### src/rtl/uart_transmitter.sv
// UART transmitter: start bit, 8 data bits LSB-first, optional even parity, one stop bit.
// All outputs are registered; a request is accepted whenever busy is low, including the done cycle.
module uart_transmitter #(
  parameter int CLKS_PER_BIT = 5208,
  parameter int PARITY_EN    = 0
) (
  input  logic       clk,
  input  logic       rst,
  input  logic       start,
  input  logic [7:0] data_in,
  output logic       tx,
  output logic       busy,
  output logic       done
);

  typedef enum logic [2:0] {
    IDLE,
    START,
    DATA,
    PARITY,
    STOP
  } state_t;

  localparam logic [12:0] BAUD_LAST = 13'(CLKS_PER_BIT - 1);

  state_t      state;
  logic [12:0] baud;
  logic [2:0]  bit_idx;
  logic [7:0]  shift;
  logic        parity_bit;
  logic        baud_wrap;

  assign baud_wrap = (baud == BAUD_LAST);

  // tx is loaded with the value of the bit being entered, so the line changes
  // exactly at each baud wrap rather than one cycle later.
  always_ff @(posedge clk) begin
    if (rst) begin
      state      <= IDLE;
      tx         <= 1'b1;
      busy       <= 1'b0;
      done       <= 1'b0;
      baud       <= '0;
      bit_idx    <= '0;
      shift      <= '0;
      parity_bit <= 1'b0;
    end else begin
      done <= 1'b0;
      case (state)
        IDLE: begin
          tx      <= 1'b1;
          busy    <= 1'b0;
          baud    <= '0;
          bit_idx <= '0;
          if (start) begin
            shift      <= data_in;
            parity_bit <= ^data_in;
            state      <= START;
            tx         <= 1'b0;
            busy       <= 1'b1;
          end
        end

        START: begin
          if (baud_wrap) begin
            baud    <= '0;
            bit_idx <= '0;
            tx      <= shift[0];
            state   <= DATA;
          end else begin
            baud <= baud + 13'd1;
          end
        end

        DATA: begin
          if (baud_wrap) begin
            baud  <= '0;
            shift <= shift >> 1;
            if (bit_idx == 3'd7) begin
              if (PARITY_EN != 0) begin
                tx    <= parity_bit;
                state <= PARITY;
              end else begin
                tx    <= 1'b1;
                state <= STOP;
              end
            end else begin
              bit_idx <= bit_idx + 3'd1;
              tx      <= shift[1];
            end
          end else begin
            baud <= baud + 13'd1;
          end
        end

        PARITY: begin
          if (baud_wrap) begin
            baud  <= '0;
            tx    <= 1'b1;
            state <= STOP;
          end else begin
            baud <= baud + 13'd1;
          end
        end

        STOP: begin
          if (baud_wrap) begin
            baud  <= '0;
            tx    <= 1'b1;
            busy  <= 1'b0;
            done  <= 1'b1;
            state <= IDLE;
          end else begin
            baud <= baud + 13'd1;
          end
        end

        default: begin
          state <= IDLE;
          tx    <= 1'b1;
          busy  <= 1'b0;
          baud  <= '0;
        end
      endcase
    end
  end

endmodule

### config.mk
export PLATFORM = asap7
export DESIGN_NAME = uart_transmitter
export DESIGN_NICKNAME = d
export VERILOG_FILES = /design/src/rtl/uart_transmitter.sv
export SDC_FILE = /design/constraint.sdc
export NUM_CORES = 1
export LEC_CHECK = 0
export BUFFER_PORTS_ARGS = -buffer_cell BUFx3_ASAP7_75t_R
export CORE_MARGIN = 1.2
export CORE_UTILIZATION = 53
export CORNER = TC
export CTS_CLUSTER_DIAMETER = 25
export CTS_CLUSTER_SIZE = 30
export DETAILED_ROUTE_END_ITERATION = 12
export GPL_ROUTABILITY_DRIVEN = 1
export PLACE_DENSITY = 0.77
export SLEW_MARGIN = 25
export SYNTH_ARGS = -nofsm -noshare
export SYNTH_HDL_FRONTEND = slang
export SYNTH_SLANG_ARGS = --single-unit
### constraint.sdc
# times in ps, capacitances in fF
create_clock -name clk -period 260 [get_ports clk]
set_input_delay 0 -clock clk [delete_from_list [all_inputs] [get_ports clk]]
set_output_delay 0 -clock clk [all_outputs]
set_load 5 [all_outputs]
==> results.sh, run 1 <==
export IMPL_clock_path_buffers=2
export IMPL_ant_nets=0
export IMPL_die_h_um=8.864
export IMPL_grt_pass1_vias=1578
export IMPL_via_per_inst=6.353
export IMPL_place_gp_congestion=0.4975
export IMPL_arrival_ps=306
export IMPL_rows=23
export IMPL_ios=14
export IMPL_hold_path_class="in2reg"
export IMPL_io_buffers=13
export IMPL_n_antenna_cell=0
export IMPL_cts_buffers=5
export IMPL_fmax_mhz=3699
export IMPL_die_width_um=8.864
export IMPL_tns_ps=-22.10
export IMPL_wl_per_cell_um=1.524
export IMPL_drv_slew=0
export IMPL_critPathCaptureType="flip-flop"
export IMPL_nFillCells=219
export IMPL_final_hold_viol_count=0
export IMPL_violations="negative setup slack"
export IMPL_seq_area_frac_synth_pct=39.50
export IMPL_peakVddDrop_v=0.003414
export IMPL_finalSetupViolCount=6
export IMPL_cp_max_fo=4
export IMPL_drt_iter0_drc=12
export IMPL_syn_area_um2=22.15
export IMPL_synth_net_count=178
export IMPL_cts_tree="built"
export IMPL_syn_area_per_cell_um2=0.1326
export IMPL_htreeDepth=2
export IMPL_dpl_hpwl_um=291.8
export IMPL_fin_crit_ps=270.4
export IMPL_required_ps=296
export IMPL_vias=1709
export IMPL_grt_total_usage_pct=6.614
export IMPL_grt_max_degree=14
export IMPL_dp_slack_ps=-12.10
export IMPL_ys_ff_latch=30
export IMPL_grt_pass1_wl_um=672
export IMPL_syn2layout_area_growth_pct=28.37
export IMPL_clk_latency_ps=51
export IMPL_start_kind="flip-flop"
export IMPL_setup_slack_ps=-10.37
export IMPL_drc_errors=0
export IMPL_p_per_area_nw_per_um2=9327
export IMPL_finClkSkew_ps=4.523
export IMPL_design_area_um2=28.43
export IMPL_grt_ovfl_total=0
export IMPL_fin_crit_sh_pct=104.0
export IMPL_firstDrtPassIters=2
export IMPL_synth_warnings=1
export IMPL_status="complete, but fails checks"
export IMPL_dieArea_um2=78.57
export IMPL_grt_setup_unrepaired="yes"
export IMPL_synthCells=167
export IMPL_clkTransAtPathRegs_ps=31
export IMPL_numClockSinks=30
export IMPL_nNetsFinal=233
export IMPL_synth_distinct_cells=29
export IMPL_drv_cap=0
export IMPL_wl_um=410
export IMPL_max_slew_margin_rel_pct=75.76
export IMPL_cts_root_buffer="BUFx2"
export IMPL_tightest_slew_ps=77.57
export IMPL_start_util_pct=55.97
export IMPL_placed_cell_area_um2=26.46
export IMPL_coreArea_um2=39.57
export IMPL_leakage_nw=27.26
export IMPL_critPathKind="reg2reg"
export IMPL_drive_gt1_share_pct=43.95
-- metal layers --
layer  global-route usage, %  vias to the layer above  routed length (µm)
M1                         -                      696                   -
M2                     13.95                      933                 161
M3                     13.31                       68                 209
M4                     2.574                       12                  27
M5                     2.354                        0                  11
M6                         0                        0                   0
M7                         0                        -                   0
-- cell usage after synthesis --
master	n	area share (%)
AND2x2	7	2.8
AND2x4	1	0.66
AND3x1	20	7.9
AND4x1	2	0.92
AND5x1	2	1.1
AO21x1	4	1.6
AO221x1	1	0.66
AO32x1	1	0.53
AOI211x1	7	5.5
AOI21x1	2	1.1
AOI221x1	2	1.8
BUFx2	6	2.0
BUFx3	1	0.39
BUFx6f	1	0.66
DFFHQNx1	30	39
INVx1	13	2.6
NAND2x1	20	7.9
NAND2x2	1	0.66
NOR2x1	3	1.2
OA211x2	2	1.1
OA21x2	10	4.6
OAI21x1	4	2.1
OR2x2	5	2.0
OR3x1	12	4.7
OR4x1	2	0.92
OR5x1	2	1.1
OR5x2	1	0.59
XNOR2x2	1	0.72
XOR2x2	4	2.9
-- state kept, by name, indices dropped and copies added (netlist names) --
signal,count
tx,1
busy,1
shift,8
done,1
state,3
baud,13
bit_idx,3
-- cell usage in the layout (no fill, tap or decap), types with 3 or more instances in the layout --
master	netlist	layout
AND2x2	7	7
AND3x1	20	19
AO21x1	4	4
AOI211x1	7	7
BUFx2	6	17
BUFx3	1	41
DFFHQNx1	30	30
INVx1	13	13
NAND2x1	20	20
NOR2x1	3	3
OA21x2	10	10
OAI21x1	4	4
OR2x2	5	5
OR3x1	12	11
XOR2x2	4	4
-- per-stage QoR --
step	util, %	hold slack [ps]	cells	power, W
after CTS	71.37	5.950	267	0.0002652
after detailed placement	66.88	27.97	244	0.0001871
after global routing	71.85	6.099	269	0.0002714
after floorplan	-	12.18	167	0.0001778
final	71.85	6.389	269	0.0002652
after global placement	66.88	27.44	244	0.0001865
-- cells by family (layout without fill, tap and decap cells) --
family	count (synthesis)	in the layout	synth area share, %
AO/OA/AOI/OAI	33	33	18.96
XOR/XNOR	5	5	3.621
buffers and inverters	21	76	5.596
flip-flops	30	30	39.50
AND/OR/NAND/NOR	78	79	32.32
-- critical path: stages (launching register included) --
cell	delay (ps)
DFFHQNx1	62
OR3x1	37
OR4x1	38
BUFx3	23
OA211x2	38
OR4x1	38
AOI221x1	17
-- path summary, 6_finish.rpt --
kind / from / to / slack (ps) / depth (start not counted)
worst min register to register: bit_idx[2] / bit_idx[2] / 59 / 1
worst min-delay path: data_in[2] / shift[2] / 6 / 5
worst max-delay path: baud[1] / bit_idx[2] / -10 / 6
worst max register to register: baud[1] / bit_idx[2] / -10 / 6
-- final cells by class --
class	instances	area (µm²)	share of cell area (%)
clock inverter	2	0.1458	0.5128
sequential	30	8.748	30.77
multi-input combinational	117	12.39	43.59
clock buffer	6	0.4811	1.692
inverter	13	0.5686	2.000
tap	46	1.341	4.718
timing repair buffer	55	4.753	16.72
-- power by group --
group | switching [W] | internal [W]
registers | 0.00000299 | 0.000141
clock network | 0.0000501 | 0.0000296
logic | 0.0000191 | 0.0000219
total | 0.0000722 | 0.000193
-- what timing repair did --
item	4_1_cts	5_1_grt
cloned	0	1
hold buffers	12	0
resized for setup	1	0
setup buffers	3	1
endpoints found under the setup margin	12	11
pin swaps	5	6
endpoints found under the hold margin	12	0
No activity file was read; power rests on OpenSTA's default activity.
==> run 2: changes to the inputs <==
CORE_UTILIZATION = 40   (was 53)
PLACE_DENSITY = unset   (was 0.77)
SKIP_LAST_GASP = 1   (was unset)
==> run 2 against run 1 <==
Compared with the run above: the flow finishes with violations (negative hold slack, negative setup slack); core utilization fell by 20 points; register-to-register slack improved by 9 ps; sequential share of layout area rose by 0.55 points; clock power rose by 17%; total power rose by 4.0%; non-clock buffer count fell by 13; clock skew fell by 0.20 ps; cell count fell by 1.9%; sequential cell count did not move; sequential power barely moved; critical path depth fell by 1; combinational power fell by 6.3%; critical path type unchanged; largest cell class unchanged.
==> results.sh, run 2 (synthesis results as in run 1) <==
export IMPL_drv_slew=0
export IMPL_final_hold_viol_count=10
export IMPL_regToRegStartpoint="baud[3]"
export IMPL_arrival_ps=312
export IMPL_firstDrtPassIters=3
export IMPL_numClockSinks=30
export IMPL_reg2reg_to="shift[6]"
export IMPL_grt_total_usage_pct=5.068
export IMPL_largest_registers="baud: 13 flops, shift: 8 flops"
export IMPL_grt_pass1_vias=1560
export IMPL_dp_slack_ps=-11.04
export IMPL_ant_nets=0
export IMPL_tns_ps=-4.806
export IMPL_tightest_slew_ps=81.34
export IMPL_max_slew_margin_rel_pct=74.58
export IMPL_crit_start="baud[3]"
export IMPL_grt_ovfl_total=0
export IMPL_syn2layout_area_growth_pct=26.14
export IMPL_finClkSkew_ps=4.328
export IMPL_hold_path_class="in2reg"
export IMPL_critPathKind="reg2reg"
export IMPL_status="complete, but fails checks"
export IMPL_htreeDepth=2
export IMPL_reg2reg_depth=5
export IMPL_cts_hold_buf=3
export IMPL_via_per_inst=6.231
export IMPL_grt_pass1_wl_um=648
export IMPL_crit_chain="NAND2x1 > OR5x2 > OR3x2 > AO221x1 > OA211x2"
export IMPL_final_cell_mix="BUFx3, DFFHQNx1, NAND2x1"
export IMPL_placed_cell_area_um2=26.52
export IMPL_cts_buffers=5
export IMPL_regMostFlops="baud"
export IMPL_fin_crit_sh_pct=100.5
export IMPL_required_ps=311
export IMPL_holdWs_ps=-28.95
export IMPL_drive_gt1_share_pct=40.48
export IMPL_setup_slack_ps=-1.391
export IMPL_drv_cap=0
export IMPL_nFillCells=271
export IMPL_fmax_mhz=3826
export IMPL_design_area_um2=27.94
export IMPL_cp_max_fo=6
export IMPL_clk_latency_ps=50
export IMPL_r2r_setup_slack_ps=-1
export IMPL_max_stage_delay_ps=66
export IMPL_dpl_hpwl_um=283
export IMPL_n_antenna_cell=0
export IMPL_start_util_pct=41.07
export IMPL_grt_setup_unrepaired="yes"
export IMPL_ios=14
export IMPL_critPathSlowestCell="DFFHQNx1"
export IMPL_nNetsFinal=220
export IMPL_cts_root_buffer="BUFx2"
export IMPL_peakVddDrop_v=0.002096
export IMPL_largest_register_ffs=13
export IMPL_p_per_area_nw_per_um2=9867
export IMPL_worstSetupEndpoint="shift[6]"
export IMPL_io_buffers=13
export IMPL_coreArea_um2=53.93
export IMPL_vias=1645
export IMPL_power_total_w=0.0002757
export IMPL_fin_util_pct=51.80
export IMPL_finalSetupViolCount=6
export IMPL_drc_errors=0
export IMPL_clock_path_buffers=2
export IMPL_cts_tree="built"
export IMPL_rows=27
export IMPL_start_kind="flip-flop"
export IMPL_grt_max_degree=14
export IMPL_drt_iter0_drc=26
export IMPL_die_h_um=9.840
export IMPL_leakage_nw=26.57
export IMPL_violations="negative hold slack, negative setup slack"
export IMPL_place_gp_congestion=0.5574
export IMPL_final_common_cell="BUFx3"
export IMPL_dieArea_um2=96.83
export IMPL_wl_um=397
export IMPL_critPathCaptureType="flip-flop"
export IMPL_clkTransAtPathRegs_ps=29
export IMPL_die_width_um=9.840
export IMPL_fin_crit_ps=261.4
export IMPL_wl_per_cell_um=1.504
[run 2: changes by cell type in the layout (fill, tap and decap cells not counted)]
cell / change
BUFx10: +1
BUFx2: -8
BUFx3: -5
BUFx6f: +1
INVx3: -2
OR2x2: -1
OR2x6: +1
[run 2: how the worst min path moves through the flow]
| stage | depth (start not counted) | from | end |
|---|---|---|---|
| after floorplan | 2 | rst | bit_idx[1] |
| after CTS | 2 | rst | busy |
| after global routing | 2 | rst | busy |
| final | 2 | rst | busy |
| after detailed placement | 2 | rst | busy |
| after global placement | 2 | rst | state[0] |
[run 2: worst max-delay path, delay by kind of cell (launching register included)]
family / cells / cell delay [ps]
compound gates: 2 / 68
flops: 1 / 66
simple gates: 3 / 127
[run 2: routing by layer]
layer	track usage, %	routed length [µm]
M4	1.863	21
M5	2.237	17
M6	0	0
M2	10.12	160
M7	0	0
M3	10.41	198
[run 2: cell type report]
cell class | count | area (µm²) | share of cell area [%]
inverters | 13 | 0.5686 | 2.035
clock buffers | 8 | 0.7582 | 2.714
flip-flops and latches | 30 | 8.748 | 31.32
multi-input cells | 117 | 12.48 | 44.68
well taps | 54 | 1.575 | 5.637
repair buffers | 42 | 3.805 | 13.62
[run 2: stage by stage]
| step | std cells | hold slack [ps] |
|---|---|---|
| after detailed placement | 250 | 29.44 |
| final | 264 | -28.95 |
| after global placement | 250 | 28.51 |
| after CTS | 262 | -30.79 |
| after global routing | 264 | -32.36 |
| after floorplan | 167 | 12.18 |
[run 2: timing repair]
action / in CTS / in global routing
gates cloned: 0 / 1
endpoints found under the setup margin: 15 / 22
pin swaps: 5 / 0
setup buffers: 1 / 1
endpoints found under the hold margin: 12 / 10
gates resized for setup: 2 / 1
[run 2: power breakdown]
group	switching (W)	internal (W)
combinational	0.0000187	0.0000197
clock	0.0000467	0.0000463
sequential	0.00000281	0.000141
==> run 3: changes to the inputs <==
CORE_ASPECT_RATIO = 2   (was unset)
==> run 3 against run 2 <==
Compared with the run above: the flow finishes with violations (negative setup slack); non-clock buffer count rose by 12; global-route usage rose by 0.97 points; clock skew fell by 0.24 ps; sequential cell count did not move; final area rose by 5.4%; via count fell by 0.67%; worst setup slack got worse by 8.2 ps; critical endpoint is now baud[12]; largest power group unchanged.
==> results.sh, run 3 (synthesis results as in run 1) <==
export IMPL_status="complete, but fails checks"
export IMPL_violations="negative setup slack"
export IMPL_final_common_cell="BUFx3"
export IMPL_drv_cap=0
export IMPL_coreArea_um2=53.19
export IMPL_n_antenna_cell=0
export IMPL_required_ps=303
export IMPL_path_common_cell="OR5x1"
export IMPL_holdWs_ps=1.774
export IMPL_dp_slack_ps=-24.70
export IMPL_arrival_ps=313
export IMPL_leakage_nw=27.44
export IMPL_clock_path_buffers=2
export IMPL_cts_tree="built"
export IMPL_cts_root_buffer="BUFx2"
export IMPL_drc_errors=0
export IMPL_nNetsFinal=232
export IMPL_peakVddDrop_v=0.004502
export IMPL_setup_slack_ps=-9.635
export IMPL_hold_end="busy"
export IMPL_reg2reg_depth=5
export IMPL_final_hold_viol_count=0
export IMPL_regToRegStartpoint="baud[2]"
export IMPL_finalSetupViolCount=4
export IMPL_grt_max_degree=14
export IMPL_via_per_inst=5.483
export IMPL_fin_crit_ps=269.6
export IMPL_wl_per_cell_um=1.547
export IMPL_hp_start="rst"
export IMPL_final_cell_mix="BUFx3, DFFHQNx1, NAND2x1"
export IMPL_io_buffers=13
export IMPL_critPathKind="reg2reg"
export IMPL_wl_um=461
export IMPL_power_total_w=0.0002753
export IMPL_largest_registers="baud: 13 flops, shift: 8 flops"
export IMPL_die_h_um=12.92
export IMPL_start_util_pct=41.64
export IMPL_finClkSkew_ps=4.093
export IMPL_numClockSinks=30
export IMPL_fin_util_pct=55.35
export IMPL_p_per_area_nw_per_um2=9353
export IMPL_fmax_mhz=3709
export IMPL_hold_path_class="in2reg"
export IMPL_worstHoldPathCells=4
export IMPL_critPathCaptureType="flip-flop"
export IMPL_dpl_hpwl_um=355.2
export IMPL_place_gp_congestion=0.4842
export IMPL_crit_start="baud[2]"
export IMPL_grt_pass1_wl_um=749
export IMPL_cts_buffers=5
export IMPL_regMostFlops="baud"
export IMPL_reg2reg_to="baud[12]"
export IMPL_max_slew_margin_rel_pct=83.99
export IMPL_worst_path_buf_inv=0
export IMPL_drive_gt1_share_pct=43.69
export IMPL_grt_setup_unrepaired="yes"
export IMPL_ant_nets=0
export IMPL_syn2layout_area_growth_pct=32.92
export IMPL_firstDrtPassIters=3
export IMPL_dieArea_um2=99.00
export IMPL_ios=14
export IMPL_cp_max_fo=3
export IMPL_r2r_setup_slack_ps=-10
export IMPL_die_width_um=7.661
export IMPL_rows=38
export IMPL_vias=1634
export IMPL_max_stage_delay_ps=62
export IMPL_critPathSlowestCell="DFFHQNx1"
export IMPL_largest_register_ffs=13
export IMPL_drv_slew=0
export IMPL_clkTransAtPathRegs_ps=30
export IMPL_crit_family="simple AND/OR/NAND/NOR gates"
export IMPL_drt_iter0_drc=17
export IMPL_grt_ovfl_total=0
export IMPL_grt_pass1_vias=1747
export IMPL_clk_latency_ps=51
export IMPL_crit_chain="OR5x1 > OR5x1 > OR3x1 > XOR2x2 > AND2x4"
export IMPL_grt_total_usage_pct=6.043
export IMPL_htreeDepth=2
export IMPL_fin_crit_sh_pct=103.7
export IMPL_start_kind="flip-flop"
export IMPL_tightest_slew_ps=51.22
run 3: worst max-delay path by stage:
stage                     to  slack (ps)  cells past startpoint
floorplan           baud[12]         -26                      5
global placement    baud[12]         -19                      5
detailed placement  baud[11]         -25                      6
CTS                 baud[12]          -9                      5
global route        baud[12]         -15                      5
finish              baud[12]         -10                      5
run 3: cell type report:
cell class,instances,area (µm²)
inverter,13,0.5686
clock buffer,8,0.7144
fill,304,23.75
sequential,30,8.748
timing repair buffer,54,4.797
tap,76,2.216
multi-input combinational,117,12.39
run 3: metrics by stage:
stage,setup TNS [ps],area (µm²),cells
final,-28.47,29.44,298
after floorplan,-71.23,22.34,167
after CTS,-27.89,29.34,297
after global routing,-94.84,29.44,298
after global placement,-137.0,27.40,274
after detailed placement,-236.5,27.40,274
run 3: routing by layer:
layer | wire length [µm] | share of wire [%] | up-vias | GRT usage [%]
M1 | - | - | 694 | -
M2 | 137 | 30 | 872 | 9.077
M3 | 285 | 62 | 56 | 15.31
M4 | 23 | 5.0 | 12 | 1.967
M5 | 14 | 3.0 | 0 | 2.369
M6 | 0 | 0 | 0 | 0
M7 | 0 | 0 | - | 0
run 3: power breakdown:
group	leakage, nW	internal [W]	switching (W)
combinational	20.0	0.0000229	0.0000196
clock	0.750	0.0000403	0.0000479
sequential	6.65	0.000141	0.00000307
total	27.4	0.000205	0.0000706
run 3: worst register-to-register path: stages, from the launching register on:
cell and delay, ps:
DFFHQNx1 62, OR5x1 56, OR5x1 51, OR3x1 38, XOR2x2 37, AND2x4 18
run 3: repair_timing:
item / in CTS / in global routing
resized for setup: 2 / 0
pin swaps: 7 / 0
hold buffers: 11 / 0
cloned: 0 / 1
endpoints found under the hold margin: 12 / 0
setup buffers: 4 / 0
setup endpoints to repair: 26 / 17
